Note: the PDK is modified. The flow below ran on IHP SG13G2 with a modified .lib file, in which the cells' delays, pin capacitances and power were randomly rescaled. The results are therefore not those of the original IHP SG13G2. The other PDK files (.lef, .gds, wire RC) are unchanged.

## config.mk

```make
export PLATFORM = ihp-sg13g2
export DESIGN_NAME = uart_msg_seq
export DESIGN_NICKNAME = d
export VERILOG_FILES = /design/src/rtl/uart_msg_pkg.sv /design/src/rtl/uart_msg_seq.sv
export SDC_FILE = /design/constraint.sdc
export NUM_CORES = 1
export LEC_CHECK = 0
export ABC_AREA = 1
export BUFFER_PORTS_ARGS = -buffer_cell sg13g2_buf_2
export CAP_MARGIN = 25
export CORE_MARGIN = 20
export CORE_UTILIZATION = 30
export CTS_BUF_LIST = sg13g2_buf_2
export DETAILED_ROUTE_END_ITERATION = 6
export GPL_TIMING_DRIVEN = 1
export LIB_FILES = /design/modified/sg13g2_stdcell_typ_1p20V_25C.lib
export PLACE_DENSITY = 0.5
export SLEW_MARGIN = 20
export SYNTH_ARGS = -nofsm -noshare
export SYNTH_HDL_FRONTEND = slang
export SYNTH_SLANG_ARGS = --single-unit
```

## constraint.sdc

```tcl
create_clock -name clk -period 1.5 [get_ports clk]
set_clock_uncertainty 0.2 [all_clocks]
set_input_delay 0.3 -clock clk [delete_from_list [all_inputs] [get_ports clk]]
set_output_delay 0.3 -clock clk [all_outputs]
set_load 0.05 [all_outputs]
```

## src/rtl/uart_msg_pkg.sv

```systemverilog
// Shared types and default sizes for the UART message sequencer.
package uart_msg_pkg;

  localparam int MSG_MAX_LEN = 16;
  localparam int MSG_DATA_W  = 8;

  typedef enum logic [2:0] {
    ST_IDLE,
    ST_FETCH,
    ST_CAPTURE,
    ST_LOAD,
    ST_WAITLOAD,
    ST_WAITSEND,
    ST_FINISH
  } msg_state_t;

endpackage

```

## src/rtl/uart_msg_seq.sv

```systemverilog
// Reads a message from a synchronous table and feeds it byte by byte to the
// UART transmitter via ldtxdata/txempty, with repeat, zero-termination and abort.
//
// state    | meaning
// IDLE     | waiting for start
// FETCH    | table address presented
// CAPTURE  | table byte registered into txdata
// LOAD     | ldtxdata strobe
// WAITLOAD | transmitter takes the byte and drops txempty
// WAITSEND | waiting for txempty, then next byte / repeat / finish
// FINISH   | done pulse, aborted reports the abort flag
module uart_msg_seq
  import uart_msg_pkg::*;
#(
  parameter int MAX_LEN   = MSG_MAX_LEN,
  parameter int ADDR_W    = $clog2(MAX_LEN),
  parameter int DATA_W    = MSG_DATA_W,
  parameter bit ZERO_TERM = 1'b0
) (
  input  logic              clk,
  input  logic              reset,
  input  logic              start,
  input  logic [ADDR_W:0]   len,
  input  logic              repeat_en,
  input  logic              abort,
  output logic [ADDR_W-1:0] rd_addr,
  input  logic [DATA_W-1:0] rd_data,
  input  logic              txempty,
  output logic [DATA_W-1:0] txdata,
  output logic              ldtxdata,
  output logic              busy,
  output logic              done,
  output logic              aborted
);

  localparam logic [ADDR_W:0]   LEN_MAX = (ADDR_W+1)'(MAX_LEN);
  localparam logic [ADDR_W:0]   LEN_ONE = (ADDR_W+1)'(1);
  localparam logic [ADDR_W-1:0] IDX_ONE = (ADDR_W)'(1);

  msg_state_t        state, state_n;
  logic [ADDR_W-1:0] idx, idx_n;
  logic [ADDR_W:0]   len_q, len_n, len_clamp;
  logic              abort_q, abort_n;
  logic              txdata_ld;
  logic              last_byte;

  assign len_clamp = (len > LEN_MAX) ? LEN_MAX : len;
  assign last_byte = ({1'b0, idx} == (len_q - LEN_ONE));

  always_ff @(posedge clk or posedge reset) begin
    if (reset) begin
      state   <= ST_IDLE;
      idx     <= '0;
      len_q   <= '0;
      abort_q <= 1'b0;
      txdata  <= '0;
    end else begin
      state   <= state_n;
      idx     <= idx_n;
      len_q   <= len_n;
      abort_q <= abort_n;
      if (txdata_ld) txdata <= rd_data;
    end
  end

  always_comb begin
    state_n   = state;
    idx_n     = idx;
    len_n     = len_q;
    abort_n   = abort_q;
    txdata_ld = 1'b0;
    unique case (state)
      ST_IDLE: begin
        if (start) begin
          len_n   = len_clamp;
          idx_n   = '0;
          abort_n = 1'b0;
          state_n = (len_clamp == '0) ? ST_FINISH : ST_FETCH;
        end
      end
      ST_FETCH: begin
        abort_n = abort;
        state_n = abort ? ST_FINISH : ST_CAPTURE;
      end
      ST_CAPTURE: begin
        if (abort) begin
          abort_n = 1'b1;
          state_n = ST_FINISH;
        end else if (ZERO_TERM && (rd_data == '0)) begin
          state_n = ST_FINISH;
        end else begin
          txdata_ld = 1'b1;
          state_n   = ST_LOAD;
        end
      end
      ST_LOAD: begin
        abort_n = abort_q | abort;
        state_n = ST_WAITLOAD;
      end
      ST_WAITLOAD: begin
        abort_n = abort_q | abort;
        state_n = ST_WAITSEND;
      end
      ST_WAITSEND: begin
        // an abort arriving together with txempty still counts for this run
        abort_n = abort_q | abort;
        if (txempty) begin
          if (abort_n) begin
            state_n = ST_FINISH;
          end else if (last_byte) begin
            if (repeat_en) begin
              idx_n   = '0;
              state_n = ST_FETCH;
            end else begin
              state_n = ST_FINISH;
            end
          end else begin
            idx_n   = idx + IDX_ONE;
            state_n = ST_FETCH;
          end
        end
      end
      ST_FINISH: begin
        abort_n = 1'b0;
        state_n = ST_IDLE;
      end
      default: state_n = ST_IDLE;
    endcase
  end

  assign rd_addr  = idx;
  assign ldtxdata = (state == ST_LOAD);
  assign busy     = (state != ST_IDLE);
  assign done     = (state == ST_FINISH);
  assign aborted  = (state == ST_FINISH) && abort_q;

endmodule
```

## ihp-sg13g2_excerpts/config.mk

```make
# From ihp-sg13g2/config.mk (excerpt)
# The design's config.mk overrides what is set with ?=.
export DONT_USE_CELLS += \
sg13g2_lgcp_1 \
sg13g2_sighold \
sg13g2_slgcp_1 \
sg13g2_dfrbp_2
export MIN_ROUTING_LAYER    ?= Metal2
export MAX_ROUTING_LAYER    ?= Metal5
```

## ihp-sg13g2_excerpts/tech.lef

```lef
# From ihp-sg13g2/lef/sg13g2_tech.lef (excerpt)
LAYER Metal1
  TYPE ROUTING ;
  DIRECTION HORIZONTAL ;
  PITCH 0.42 ;
  WIDTH 0.16 ;
END Metal1
LAYER Metal2
  TYPE ROUTING ;
  DIRECTION VERTICAL ;
  PITCH 0.48 ;
  WIDTH 0.20 ;
END Metal2
LAYER Metal3
  TYPE ROUTING ;
  DIRECTION HORIZONTAL ;
  PITCH 0.42 ;
  WIDTH 0.20 ;
END Metal3
LAYER Metal4
  TYPE ROUTING ;
  DIRECTION VERTICAL ;
  PITCH 0.48 ;
  WIDTH 0.20 ;
END Metal4
LAYER Metal5
  TYPE ROUTING ;
  DIRECTION HORIZONTAL ;
  PITCH 0.42 ;
  WIDTH 0.20 ;
END Metal5
# From ihp-sg13g2/lef/sg13g2_stdcell.lef (excerpt)
SITE CoreSite
  CLASS CORE ;
  SIZE 0.48 BY 3.78 ;
END CoreSite
```

## ihp-sg13g2_excerpts/setRC.tcl

```tcl
# From ihp-sg13g2/setRC.tcl (excerpt)
# Resistance in kohm and capacitance in pF, per um of wire. Final timing uses extracted values instead.
set_layer_rc -layer Metal2 -resistance 2.53519E-03 -capacitance 1.69121E-04
set_layer_rc -layer Metal3 -resistance 1.54329E-03 -capacitance 1.82832E-04
set_layer_rc -layer Metal4 -resistance 6.31424E-04 -capacitance 1.66454E-04
set_layer_rc -layer Metal5 -resistance 6.84051E-04 -capacitance 8.57431E-05
set_wire_rc -signal -resistance 2.07259E-03 -capacitance 1.73072E-04
set_wire_rc -clock -resistance 2.48603E-03 -capacitance 1.44812E-04
```

## ihp-sg13g2_excerpts/modified/cells.lib

```liberty
/* modified .lib: these are not the original PDK's values */
/* Excerpt of the modified library that the flow read. It holds, for a selection of cell families,
   the type with the most total area after synthesis. Some cells of the worst setup path after
   layout are included. Some of that path's arcs have their delay table, with only the index points
   near the path's slews and loads. Further tables are examples, with their first few index points
   only. Other cells, attributes and tables are omitted. */
/* /design/modified/sg13g2_stdcell_typ_1p20V_25C.lib (modified) */
library (sg13g2_stdcell_typ_1p20V_25C) {
  delay_model : table_lookup;
  capacitive_load_unit (1,pf);
  leakage_power_unit : "1pW";
  time_unit : "1ns";
  voltage_unit : "1V";
  nom_voltage : 1.2;
  power_lut_template (POWER_7x7ds1) {
    variable_1 : input_transition_time;
    variable_2 : total_output_net_capacitance;
  }
  lu_table_template (TIMING_DELAY_7x7ds1) {
    variable_1 : input_net_transition;
    variable_2 : total_output_net_capacitance;
  }
  power_lut_template (passive_POWER_7x1ds1) {
    variable_1 : input_transition_time;
  }
  cell (sg13g2_a21oi_1) {
    area : 9.072;
    cell_leakage_power : 124.78;
    pin (Y) {
      direction : "output";
      function : "!((A1*A2)+B1)";
      timing () {
        related_pin : "A1";
        timing_sense : negative_unate;
        timing_type : combinational;
        cell_rise (TIMING_DELAY_7x7ds1) {
          index_1 ("0.0186, 0.0966");
          index_2 ("0.001, 0.0234");
          values ( \
            "0.0694271, 0.26448", \
            "0.107519, 0.31252" \
          );
        }
      }
    }
    pin (A1) {
      direction : "input";
      capacitance : 0.002381;
    }
    pin (A2) {
      direction : "input";
      capacitance : 0.0024091;
    }
    pin (B1) {
      direction : "input";
      capacitance : 0.00227385;
    }
  }
  cell (sg13g2_and2_1) {
    area : 9.072;
    cell_leakage_power : 125.225;
    pin (X) {
      direction : "output";
      function : "(A*B)";
      timing () {
        related_pin : "A";
        timing_sense : positive_unate;
        timing_type : combinational;
        cell_rise (TIMING_DELAY_7x7ds1) {
          index_1 ("0.0186, 0.0966, 0.174, 0.3294");
          index_2 ("0.001, 0.0234");
          values ( \
            "0.0908276, 0.185062", \
            "0.134927, 0.230496", \
            "0.163867, 0.260567", \
            "0.204768, 0.305465" \
          );
        }
      }
    }
    pin (A) {
      direction : "input";
      capacitance : 0.00223745;
    }
    pin (B) {
      direction : "input";
      capacitance : 0.00223179;
    }
  }
  cell (sg13g2_buf_2) {
    area : 9.072;
    cell_leakage_power : 145.236;
    pin (X) {
      direction : "output";
      function : "A";
    }
    pin (A) {
      direction : "input";
      capacitance : 0.00240972;
    }
  }
  cell (sg13g2_buf_4) {
    area : 14.5152;
    pin (X) {
      direction : "output";
      function : "A";
      timing () {
        related_pin : "A";
        timing_sense : positive_unate;
        timing_type : combinational;
        cell_rise (TIMING_DELAY_7x7ds1) {
          index_1 ("0.0186, 0.0966");
          index_2 ("0.001, 0.0936");
          values ( \
            "0.0822007, 0.169908", \
            "0.130572, 0.219651" \
          );
        }
      }
    }
    pin (A) {
      direction : "input";
      capacitance : 0.00340598;
    }
  }
  cell (sg13g2_dfrbpq_1) {
    area : 48.9888;
    cell_leakage_power : 352.256;
    pin (Q) {
      direction : "output";
      function : "IQ";
    }
    pin (CLK) {
      direction : "input";
      capacitance : 0.00235423;
      internal_power () {
        rise_power (passive_POWER_7x1ds1) {
          index_1 ("0.0186, 0.0966");
          values ( \
            "0.0183377, 0.0176964" \
          );
        }
      }
    }
    pin (D) {
      direction : "input";
      capacitance : 0.00120668;
    }
    pin (RESET_B) {
      direction : "input";
      capacitance : 0.00432366;
    }
    ff (IQ,IQN) {
      clear : "RESET_B'";
      clocked_on : "CLK";
      next_state : "D";
    }
  }
  cell (sg13g2_dfrbpq_2) {
    area : 50.8032;
    pin (Q) {
      direction : "output";
      function : "IQ";
      timing () {
        related_pin : "CLK";
        timing_sense : non_unate;
        timing_type : rising_edge;
        cell_rise (TIMING_DELAY_7x7ds1) {
          index_1 ("0.0186, 0.0966, 0.174");
          index_2 ("0.001, 0.0468, 0.078");
          values ( \
            "0.137333, 0.196181, 0.231899", \
            "0.168123, 0.226964, 0.262655", \
            "0.189186, 0.248014, 0.283672" \
          );
        }
      }
    }
    pin (CLK) {
      direction : "input";
      capacitance : 0.0023622;
    }
    pin (D) {
      direction : "input";
      capacitance : 0.00120979;
    }
    pin (RESET_B) {
      direction : "input";
      capacitance : 0.00436111;
    }
    ff (IQ,IQN) {
      clear : "RESET_B'";
      clocked_on : "CLK";
      next_state : "D";
    }
  }
  cell (sg13g2_inv_1) {
    area : 5.4432;
    cell_leakage_power : 49.1425;
    pin (Y) {
      direction : "output";
      function : "!(A)";
    }
    pin (A) {
      direction : "input";
      capacitance : 0.00229396;
    }
  }
  cell (sg13g2_inv_2) {
    area : 7.2576;
    pin (Y) {
      direction : "output";
      function : "!(A)";
      timing () {
        related_pin : "A";
        timing_sense : negative_unate;
        timing_type : combinational;
        cell_fall (TIMING_DELAY_7x7ds1) {
          index_1 ("0.0186, 0.0966");
          index_2 ("0.001, 0.0468");
          values ( \
            "0.0214555, 0.088867", \
            "0.0424304, 0.145389" \
          );
        }
      }
    }
    pin (A) {
      direction : "input";
      capacitance : 0.0045399;
    }
  }
  cell (sg13g2_mux2_1) {
    area : 18.144;
    cell_leakage_power : 162.584;
    pin (X) {
      direction : "output";
      function : "(!S*A0)+(S*A1)";
      timing () {
        related_pin : "A0";
        timing_sense : positive_unate;
        timing_type : combinational;
        cell_rise (TIMING_DELAY_7x7ds1) {
          index_1 ("0.0186, 0.0966, 0.174");
          index_2 ("0.001, 0.0234");
          values ( \
            "0.0964255, 0.182619", \
            "0.13977, 0.226369", \
            "0.169266, 0.256955" \
          );
        }
      }
    }
    pin (A0) {
      direction : "input";
      capacitance : 0.00289177;
    }
    pin (A1) {
      direction : "input";
      capacitance : 0.00299999;
    }
    pin (S) {
      direction : "input";
      capacitance : 0.00525232;
    }
  }
  cell (sg13g2_nand2_1) {
    area : 7.2576;
    cell_leakage_power : 62.5591;
    pin (Y) {
      direction : "output";
      function : "!(A*B)";
      timing () {
        related_pin : "A";
        timing_sense : negative_unate;
        timing_type : combinational;
        cell_rise (TIMING_DELAY_7x7ds1) {
          index_1 ("0.0186, 0.0966");
          index_2 ("0.001, 0.0234");
          values ( \
            "0.0197647, 0.0755685", \
            "0.0380239, 0.112676" \
          );
        }
      }
      internal_power () {
        related_pin : "B";
        rise_power (POWER_7x7ds1) {
          index_1 ("0.0186, 0.0966, 0.174");
          index_2 ("0.001, 0.0234");
          values ( \
            "0.00304986, 0.00328054", \
            "0.00281134, 0.0030677", \
            "0.00299324, 0.00297128" \
          );
        }
      }
    }
    pin (A) {
      direction : "input";
      capacitance : 0.00300137;
    }
    pin (B) {
      direction : "input";
      capacitance : 0.00309724;
    }
  }
  cell (sg13g2_nor2_2) {
    area : 10.8864;
    cell_leakage_power : 106.151;
    pin (Y) {
      direction : "output";
      function : "!(A+B)";
    }
    pin (A) {
      direction : "input";
      capacitance : 0.00551315;
    }
    pin (B) {
      direction : "input";
      capacitance : 0.0053241;
    }
  }
  cell (sg13g2_nor3_2) {
    area : 16.3296;
    pin (Y) {
      direction : "output";
      function : "!(A+B+C)";
      timing () {
        related_pin : "B";
        timing_sense : negative_unate;
        timing_type : combinational;
        cell_rise (TIMING_DELAY_7x7ds1) {
          index_1 ("0.0186, 0.0966");
          index_2 ("0.001, 0.0468, 0.078");
          values ( \
            "0.0705203, 0.293641, 0.443243", \
            "0.0972755, 0.325352, 0.475545" \
          );
        }
      }
    }
    pin (A) {
      direction : "input";
      capacitance : 0.00547171;
    }
    pin (B) {
      direction : "input";
      capacitance : 0.00546421;
    }
    pin (C) {
      direction : "input";
      capacitance : 0.00529326;
    }
  }
  cell (sg13g2_o21ai_1) {
    area : 9.072;
    cell_leakage_power : 78.5168;
    pin (Y) {
      direction : "output";
      function : "!((A1+A2)*B1)";
      timing () {
        related_pin : "A1";
        timing_sense : negative_unate;
        timing_type : combinational;
        cell_rise (TIMING_DELAY_7x7ds1) {
          index_1 ("0.0186, 0.0966, 0.174");
          index_2 ("0.001, 0.0234");
          values ( \
            "0.051468, 0.172193", \
            "0.0734182, 0.197145", \
            "0.0876907, 0.218499" \
          );
        }
      }
      internal_power () {
        related_pin : "B1";
        rise_power (POWER_7x7ds1) {
          index_1 ("0.0186, 0.0966");
          index_2 ("0.001, 0.0234, 0.039");
          values ( \
            "0.00207137, 0.00269951, 0.00269018", \
            "0.00188378, 0.00241082, 0.00245849" \
          );
        }
      }
    }
    pin (A1) {
      direction : "input";
      capacitance : 0.00269724;
    }
    pin (A2) {
      direction : "input";
      capacitance : 0.00267248;
    }
    pin (B1) {
      direction : "input";
      capacitance : 0.0025677;
    }
  }
  cell (sg13g2_xnor2_1) {
    area : 14.5152;
    cell_leakage_power : 153.866;
    pin (Y) {
      direction : "output";
      function : "!(A^B)";
      timing () {
        related_pin : "A";
        timing_sense : non_unate;
        timing_type : combinational;
        cell_rise (TIMING_DELAY_7x7ds1) {
          index_1 ("0.0186, 0.0966, 0.174");
          index_2 ("0.001, 0.0234");
          values ( \
            "0.0815942, 0.279622", \
            "0.122907, 0.327875", \
            "0.148571, 0.369551" \
          );
        }
      }
    }
    pin (A) {
      direction : "input";
      capacitance : 0.00410391;
    }
    pin (B) {
      direction : "input";
      capacitance : 0.00371447;
    }
  }
}
```

The following results are with the modified .lib, not the original.
Word-level counts from Yosys, hierarchy flattened
Cells that the tools add are included.
{"block": "word_totals", "inputBits": 19, "out_inout_bits": 16, "regBits": 21}
{"block": "classes", "n_reduce_logical": 11, "bitwise": 1, "eq_ne": 12, "muxes": 21, "n_lt_le_gt_ge": 1, "add_sub_neg": 2}
{"operator": "two-way mux 3 bit", "n": 8}
{"operator": "two-way mux 4 bit", "n": 5}
{"operator": "one-hot mux 3 bit (6 select lines)", "n": 1}
{"operator": "equality test 3 bit, second input constant", "n": 3}
{"operator": "!= test 2 bit, second input constant", "n": 4}
{"operator": "one-hot mux 4 bit (2 select lines)", "n": 1}
{"operator": "equality test 3 x 2 -> 1 bit, second input constant", "n": 2}
{"operator": "equality test 4 x 5 -> 1 bit", "n": 1}
{"operator": "greater-than comparator 5 bit, second input constant", "n": 1}
{"operator": "logical NOT 5 bit", "n": 1}
{"operator": "two-way mux 5 bit", "n": 1}
{"operator": "one-hot mux 1 bit (5 select lines)", "n": 1}
{"operator": "AND reduction 5 bit", "n": 1}
{"operator": "nonzero test 5 bit", "n": 1}
{"operator": "subtractor 5 x 1 -> 5 bit, second input constant", "n": 1}
{"operator": "adder 4 x 1 -> 4 bit, second input constant", "n": 1}
{"operator": "two-way mux 1 bit", "n": 4}
{"operator": "AND reduction 2 bit", "n": 2}
{"operator": "equality test 3 x 1 -> 1 bit, second input constant", "n": 1}
{"operator": "logical NOT 3 bit", "n": 1}
{"operator": "!= test 3 bit, second input constant", "n": 1}
{"operator": "AND reduction 3 bit", "n": 1}
{"operator": "nonzero test 3 bit", "n": 1}
{"operator": "OR reduction 3 bit", "n": 1}
{"operator": "3 further kinds", "n": 3}

Depth between registers and ports, before layout
{"block": "depth", "depth_word": 6, "ltp_mapped": 14}

Worst setup path after synthesis
Ideal clock, no wire load.
{"block": "synth_timing", "path_type": "reg2out", "start": "reg state[1]", "end": "out aborted", "path_stages_with_launch": 4, "t_required_ps": 1000, "path_slack_ps": -287, "n_path_buf": 0, "arrival_ps": 1287, "path_cell_list": "dfrbpq_1 inv_2 nor3_1 and2_1"}
{"block": "synth_via", "elab_chain_len": 2}
{"item": "start: declaration", "line": "uart_msg_seq.sv:40", "rtl": "msg_state_t state, state_n;"}
{"item": "start signal: assignment", "line": "uart_msg_seq.sv:58", "rtl": "state <= state_n;"}
{"item": "equality test 3 bit"}
{"item": "via done", "line": "uart_msg_seq.sv:32", "rtl": "output logic done,"}
{"item": "logical AND 1 bit", "line": "uart_msg_seq.sv:135", "rtl": "assign aborted = (state == ST_FINISH) && abort_q;"}
{"item": "end: declaration", "line": "uart_msg_seq.sv:33", "rtl": "output logic aborted"}
The timed path passes the listed nets, and every way through them passes these cells.

Worst setup path in the final report
{"block": "layout_timing", "start": "reg state[1]", "end": "out aborted"}
{"block": "layout_via", "elab_chain_len": 2}
{"item": "equality test 3 bit", "line": "uart_msg_seq.sv:135"}
{"item": "logical AND 1 bit", "line": "uart_msg_seq.sv:135"}
No other way between the ends.

Cells and area after synthesis, for the excerpt's cell types
{"cell_type": "dfrbpq_1", "n": 21, "total_area_um2": 1028.8}
{"cell_type": "nand2_1", "n": 32, "total_area_um2": 232.2}
{"cell_type": "o21ai_1", "n": 18, "total_area_um2": 163.3}
{"cell_type": "mux2_1", "n": 8, "total_area_um2": 145.2}
{"cell_type": "inv_1", "n": 17, "total_area_um2": 92.5}
{"cell_type": "nor2_2", "n": 6, "total_area_um2": 65.3}
{"cell_type": "inv_2", "n": 7, "total_area_um2": 50.8}
{"cell_type": "a21oi_1", "n": 3, "total_area_um2": 27.2}
{"cell_type": "xnor2_1", "n": 1, "total_area_um2": 14.5}
{"cell_type": "and2_1", "n": 1, "total_area_um2": 9.1}
{"cell_type": "buf_2", "n": 1, "total_area_um2": 9.1}
{"cell_type": "types not in the excerpt (7)", "n": 32, "total_area_um2": 315.7}
{"cell_type": "all cells", "n": 147, "total_area_um2": 2153.7}

Cell delays on the worst setup path of the routed design
With extracted wires. A load is pins plus wire; the timer also models wire resistance, so a delay can differ from the table's value at that load.
{"block": "layout_path_start", "path_type": "reg2out", "launch_clock_arrival_ns": 0.2350}
{"cell_type": "dfrbpq_2", "arc": "CLK->Q", "edges": "rise->rise", "wire_delay_in_ns": 0.0000, "in_slew_ns": 0.0785, "load_pF": 0.0252, "arc_delay_ns": 0.1919}
{"cell_type": "inv_2", "arc": "A->Y", "edges": "rise->fall", "wire_delay_in_ns": 0.0004, "in_slew_ns": 0.0514, "load_pF": 0.0212, "arc_delay_ns": 0.0666}
{"cell_type": "nor3_2", "arc": "B->Y", "edges": "fall->rise", "wire_delay_in_ns": 0.0001, "in_slew_ns": 0.0537, "load_pF": 0.0085, "arc_delay_ns": 0.1195}
{"cell_type": "and2_1", "arc": "A->X", "edges": "rise->rise", "wire_delay_in_ns": 0.0001, "in_slew_ns": 0.0976, "load_pF": 0.0046, "arc_delay_ns": 0.1508}
{"cell_type": "buf_4", "arc": "A->X", "edges": "rise->rise", "wire_delay_in_ns": 0.0000, "in_slew_ns": 0.0468, "load_pF": 0.0525, "arc_delay_ns": 0.1482}
{"block": "layout_capture", "arrival_ns": 0.9134, "t_required_ns": 1.0000, "path_slack_ns": 0.0866}

The following results are with the modified .lib, not the original.
==> flow_metrics.py <==
metrics = {
    "outcome": {
        "status": "completed",
    },
    "setup_path": {
        "criticalPathCategory": "reg -> out",
        "critPathSlowestCell": "dfrbpq_2",
        "worstSetupStartpoint": "state[1]",
        "reg2reg_from": "state[0]",
        "end_kind": "output port",
        "worst_ep_arrival_time_ns": 0.91,
        "path_max_fanout": 4,
        "critPathMaxStageDelay_ns": 0.19,
        "crit_buf_inv": 2,
        "worstPathRequired_ns": 1.00,
        "crit_path_start_kind": "register",
        "crit_family": "simple AND/OR/NAND/NOR gates",
        "critical_path.cell_chain": "inv_2, nor3_2, and2_1, buf_4",
    },
    "drt": {
        "firstDrtPassIters": 4,
        "num_vias": 1026,
        "drt-initial-drc-count": 31,
        "totalWireLength_um": 4310,
        "wire_per_inst_um": 22.5,
        "drc": 0,
        "ant_nets": 0,
        "viasPerCell": 5.34,
    },
    "timing": {
        "rsz0062_at_grt": "no",
        "final_max_slew_viol_count": 0,
        "max_freq_mhz": 708,
        "setup_violations": 0,
        "worst_pin_slew_ns": 0.192,
        "whs_ns": 0.0214,
        "hold_viol": 0,
        "layout_min_cycle_time_ns": 1.41,
        "drv_fanout": 0,
        "timing.slew.headroom_pct": 92.3,
        "post-route-period-util_pct": 94.2,
        "tns_ns": 0,
        "layout_setup_ws_ns": 0.0866,
    },
    "clocking": {
        "clk_path_buf_depth": 2,
        "clock_sinks": 21,
        "cts_tree": "built",
        "cts_buffers": 5,
        "htreeDepth": 2,
        "clkSlewWorstSetupHoldPaths_ns": 0.08,
        "clock_latency_ns": 0.24,
        "cts-root-buf": "buf_2",
    },
    "synthesis": {
        "syn_nets": 166,
        "yosysMostFrequentCell": "nand2_1",
        "ys_ff_latch": 21,
        "synthCells": 147,
        "yosysWarnings": 1,
        "synth_cell_types": 18,
        "netlist.area_leader.share_pct": 47.8,
        "syn_area_um2": 2150,
        "avgSynthCellArea_um2": 14.7,
        "ys_top_cells_by_area": "dfrbpq_1 (48%), nand2_1 (11%), o21ai_1 (7.6%)",
        "ys_seq_area_share_pct": 47.8,
        "synth_top_flop_cell": "dfrbpq_1",
        "netlist_top_cells_count": "nand2_1 (32), dfrbpq_1 (21), o21ai_1 (18)",
        "synth_top_area_cell": "dfrbpq_1",
    },
    "hold_path": {
        "min-delay-start": "len[1]",
        "hp-class": "in -> reg",
    },
    "global_routing": {
        "grt_max_degree": 9,
        "grt_antenna_before_repair": 0,
        "grtUsageTotal_pct": 4.07,
        "grt_pass1_wl_um": 6930,
        "overflow": 0,
        "grt_pass1_vias": 1102,
    },
    "power_and_ir_drop": {
        "cellLeakagePower_nw": 207,
        "power_density_nw_per_um2": 1230,
        "peakVddDrop_mv": 7.80,
        "p_total_mw": 3.20,
    },
    "flow_run": {
        "maxCapViolations": 0,
    },
    "layout": {
        "fin_util_pct": 38.7,
        "drive_gt1_share_pct": 38.0,
        "multiInputGateArea_um2": 969,
        "n_fill_cell": 446,
        "final_cell_area_um2": 2590,
        "insertedDiodeCount": 0,
        "seq_area_um2": 1030,
        "syn_to_final_growth_pct": 20.4,
        "final_cells": 192,
        "fin_nets": 210,
    },
    "place": {
        "dp_cells": 183,
        "gp_congestion": 0.505,
        "pre_cts_ws_ns": 0.176,
        "io_buffers": 34,
        "place_hpwl_um": 3570,
        "dpl_cell_area_um2": 2490,
    },
    "floorplan": {
        "rows": 21,
        "pin_count": 35,
        "nWellTaps": 0,
        "core_um2": 6710,
        "die_h_um": 125,
        "die_area_um2": 15600,
        "start_util_pct": 32.1,
        "die_x_um": 125,
    },
}
-- worst reg2reg max path: cells and delay by family, from the launching register on --
kind,cells,stage delay (ns)
muxes,1,0.23
and+or+nand+nor,1,0.21
DFF,1,0.21
buffers and inverters,1,0.23
-- layer usage --
| metal | up-vias | routed length, um | GRT usage (%) |
|---|---|---|---|
| Metal1 | 570 | - | - |
| Metal2 | 444 | 2600 | 11.2 |
| Metal3 | 12 | 1660 | 5.78 |
| Metal4 | 0 | 45 | 0 |
| Metal5 | - | 0 | 0 |
-- cell usage in the layout, fill, tap and decap left out, types with 5 or more instances in the layout --
| cell type | Yosys | layout |
|---|---|---|
| nor2_2 | 6 | 6 |
| dfrbpq_1 | 21 | 18 |
| mux2_1 | 8 | 8 |
| nand2_1 | 32 | 32 |
| nand3_1 | 10 | 10 |
| nand2_2 | 9 | 9 |
| buf_2 | 1 | 43 |
| inv_1 | 17 | 17 |
| inv_2 | 7 | 7 |
| nand2b_1 | 5 | 5 |
| o21ai_1 | 18 | 18 |
-- registers in the layout (all words and copies together) (netlist names) --
name / count
state: 3
abort_q: 1
txdata: 8
rd_addr: 4
len_q: 5
-- worst paths after layout --
kind | endpoint | slack (ns) | depth (start not counted)
max in group asynchronous | rd_addr[1] | 0.65 | 3
worst min-delay path | len_q[1] | 0.02 | 3
worst min register to register | abort_q | 0.08 | 2
worst max-delay path | aborted | 0.09 | 4
worst max register to register | txdata[0] | 0.33 | 3
min in group asynchronous | txdata[1] | 0.21 | 2
-- cell type report --
type	instances	area share (%)
timing repair buffer	38	14.0
clock buffer	8	2.80
inverter	25	5.95
multi-input combinational	100	37.4
sequential	21	39.9
-- repair_timing --
action	4_1_cts	5_1_grt
endpoints found under the setup margin	0	2
endpoints found under the hold margin	0	1
hold buffers	0	1
setup buffers	0	0
gates resized for setup	0	5
-- kinds of logic (layout without fill, tap and decap cells) --
kind of cell           Yosys count  after routing  synth area share [%]
AO/OA/AOI/OAI                   21             21                  8.85
AND/OR/NAND/NOR                 70             70                  28.4
flip-flops                      21             21                  47.8
buffers and inverters           26             71                  7.58
XOR/XNOR                         1              1                 0.674
multiplexers                     8              8                  6.74
-- power by group --
group          internal [mW]  switching (mW)
Combinational          0.416           0.635
Clock                  0.110           0.118
Sequential              1.79           0.126
Power figures use the tool's default switching activity.
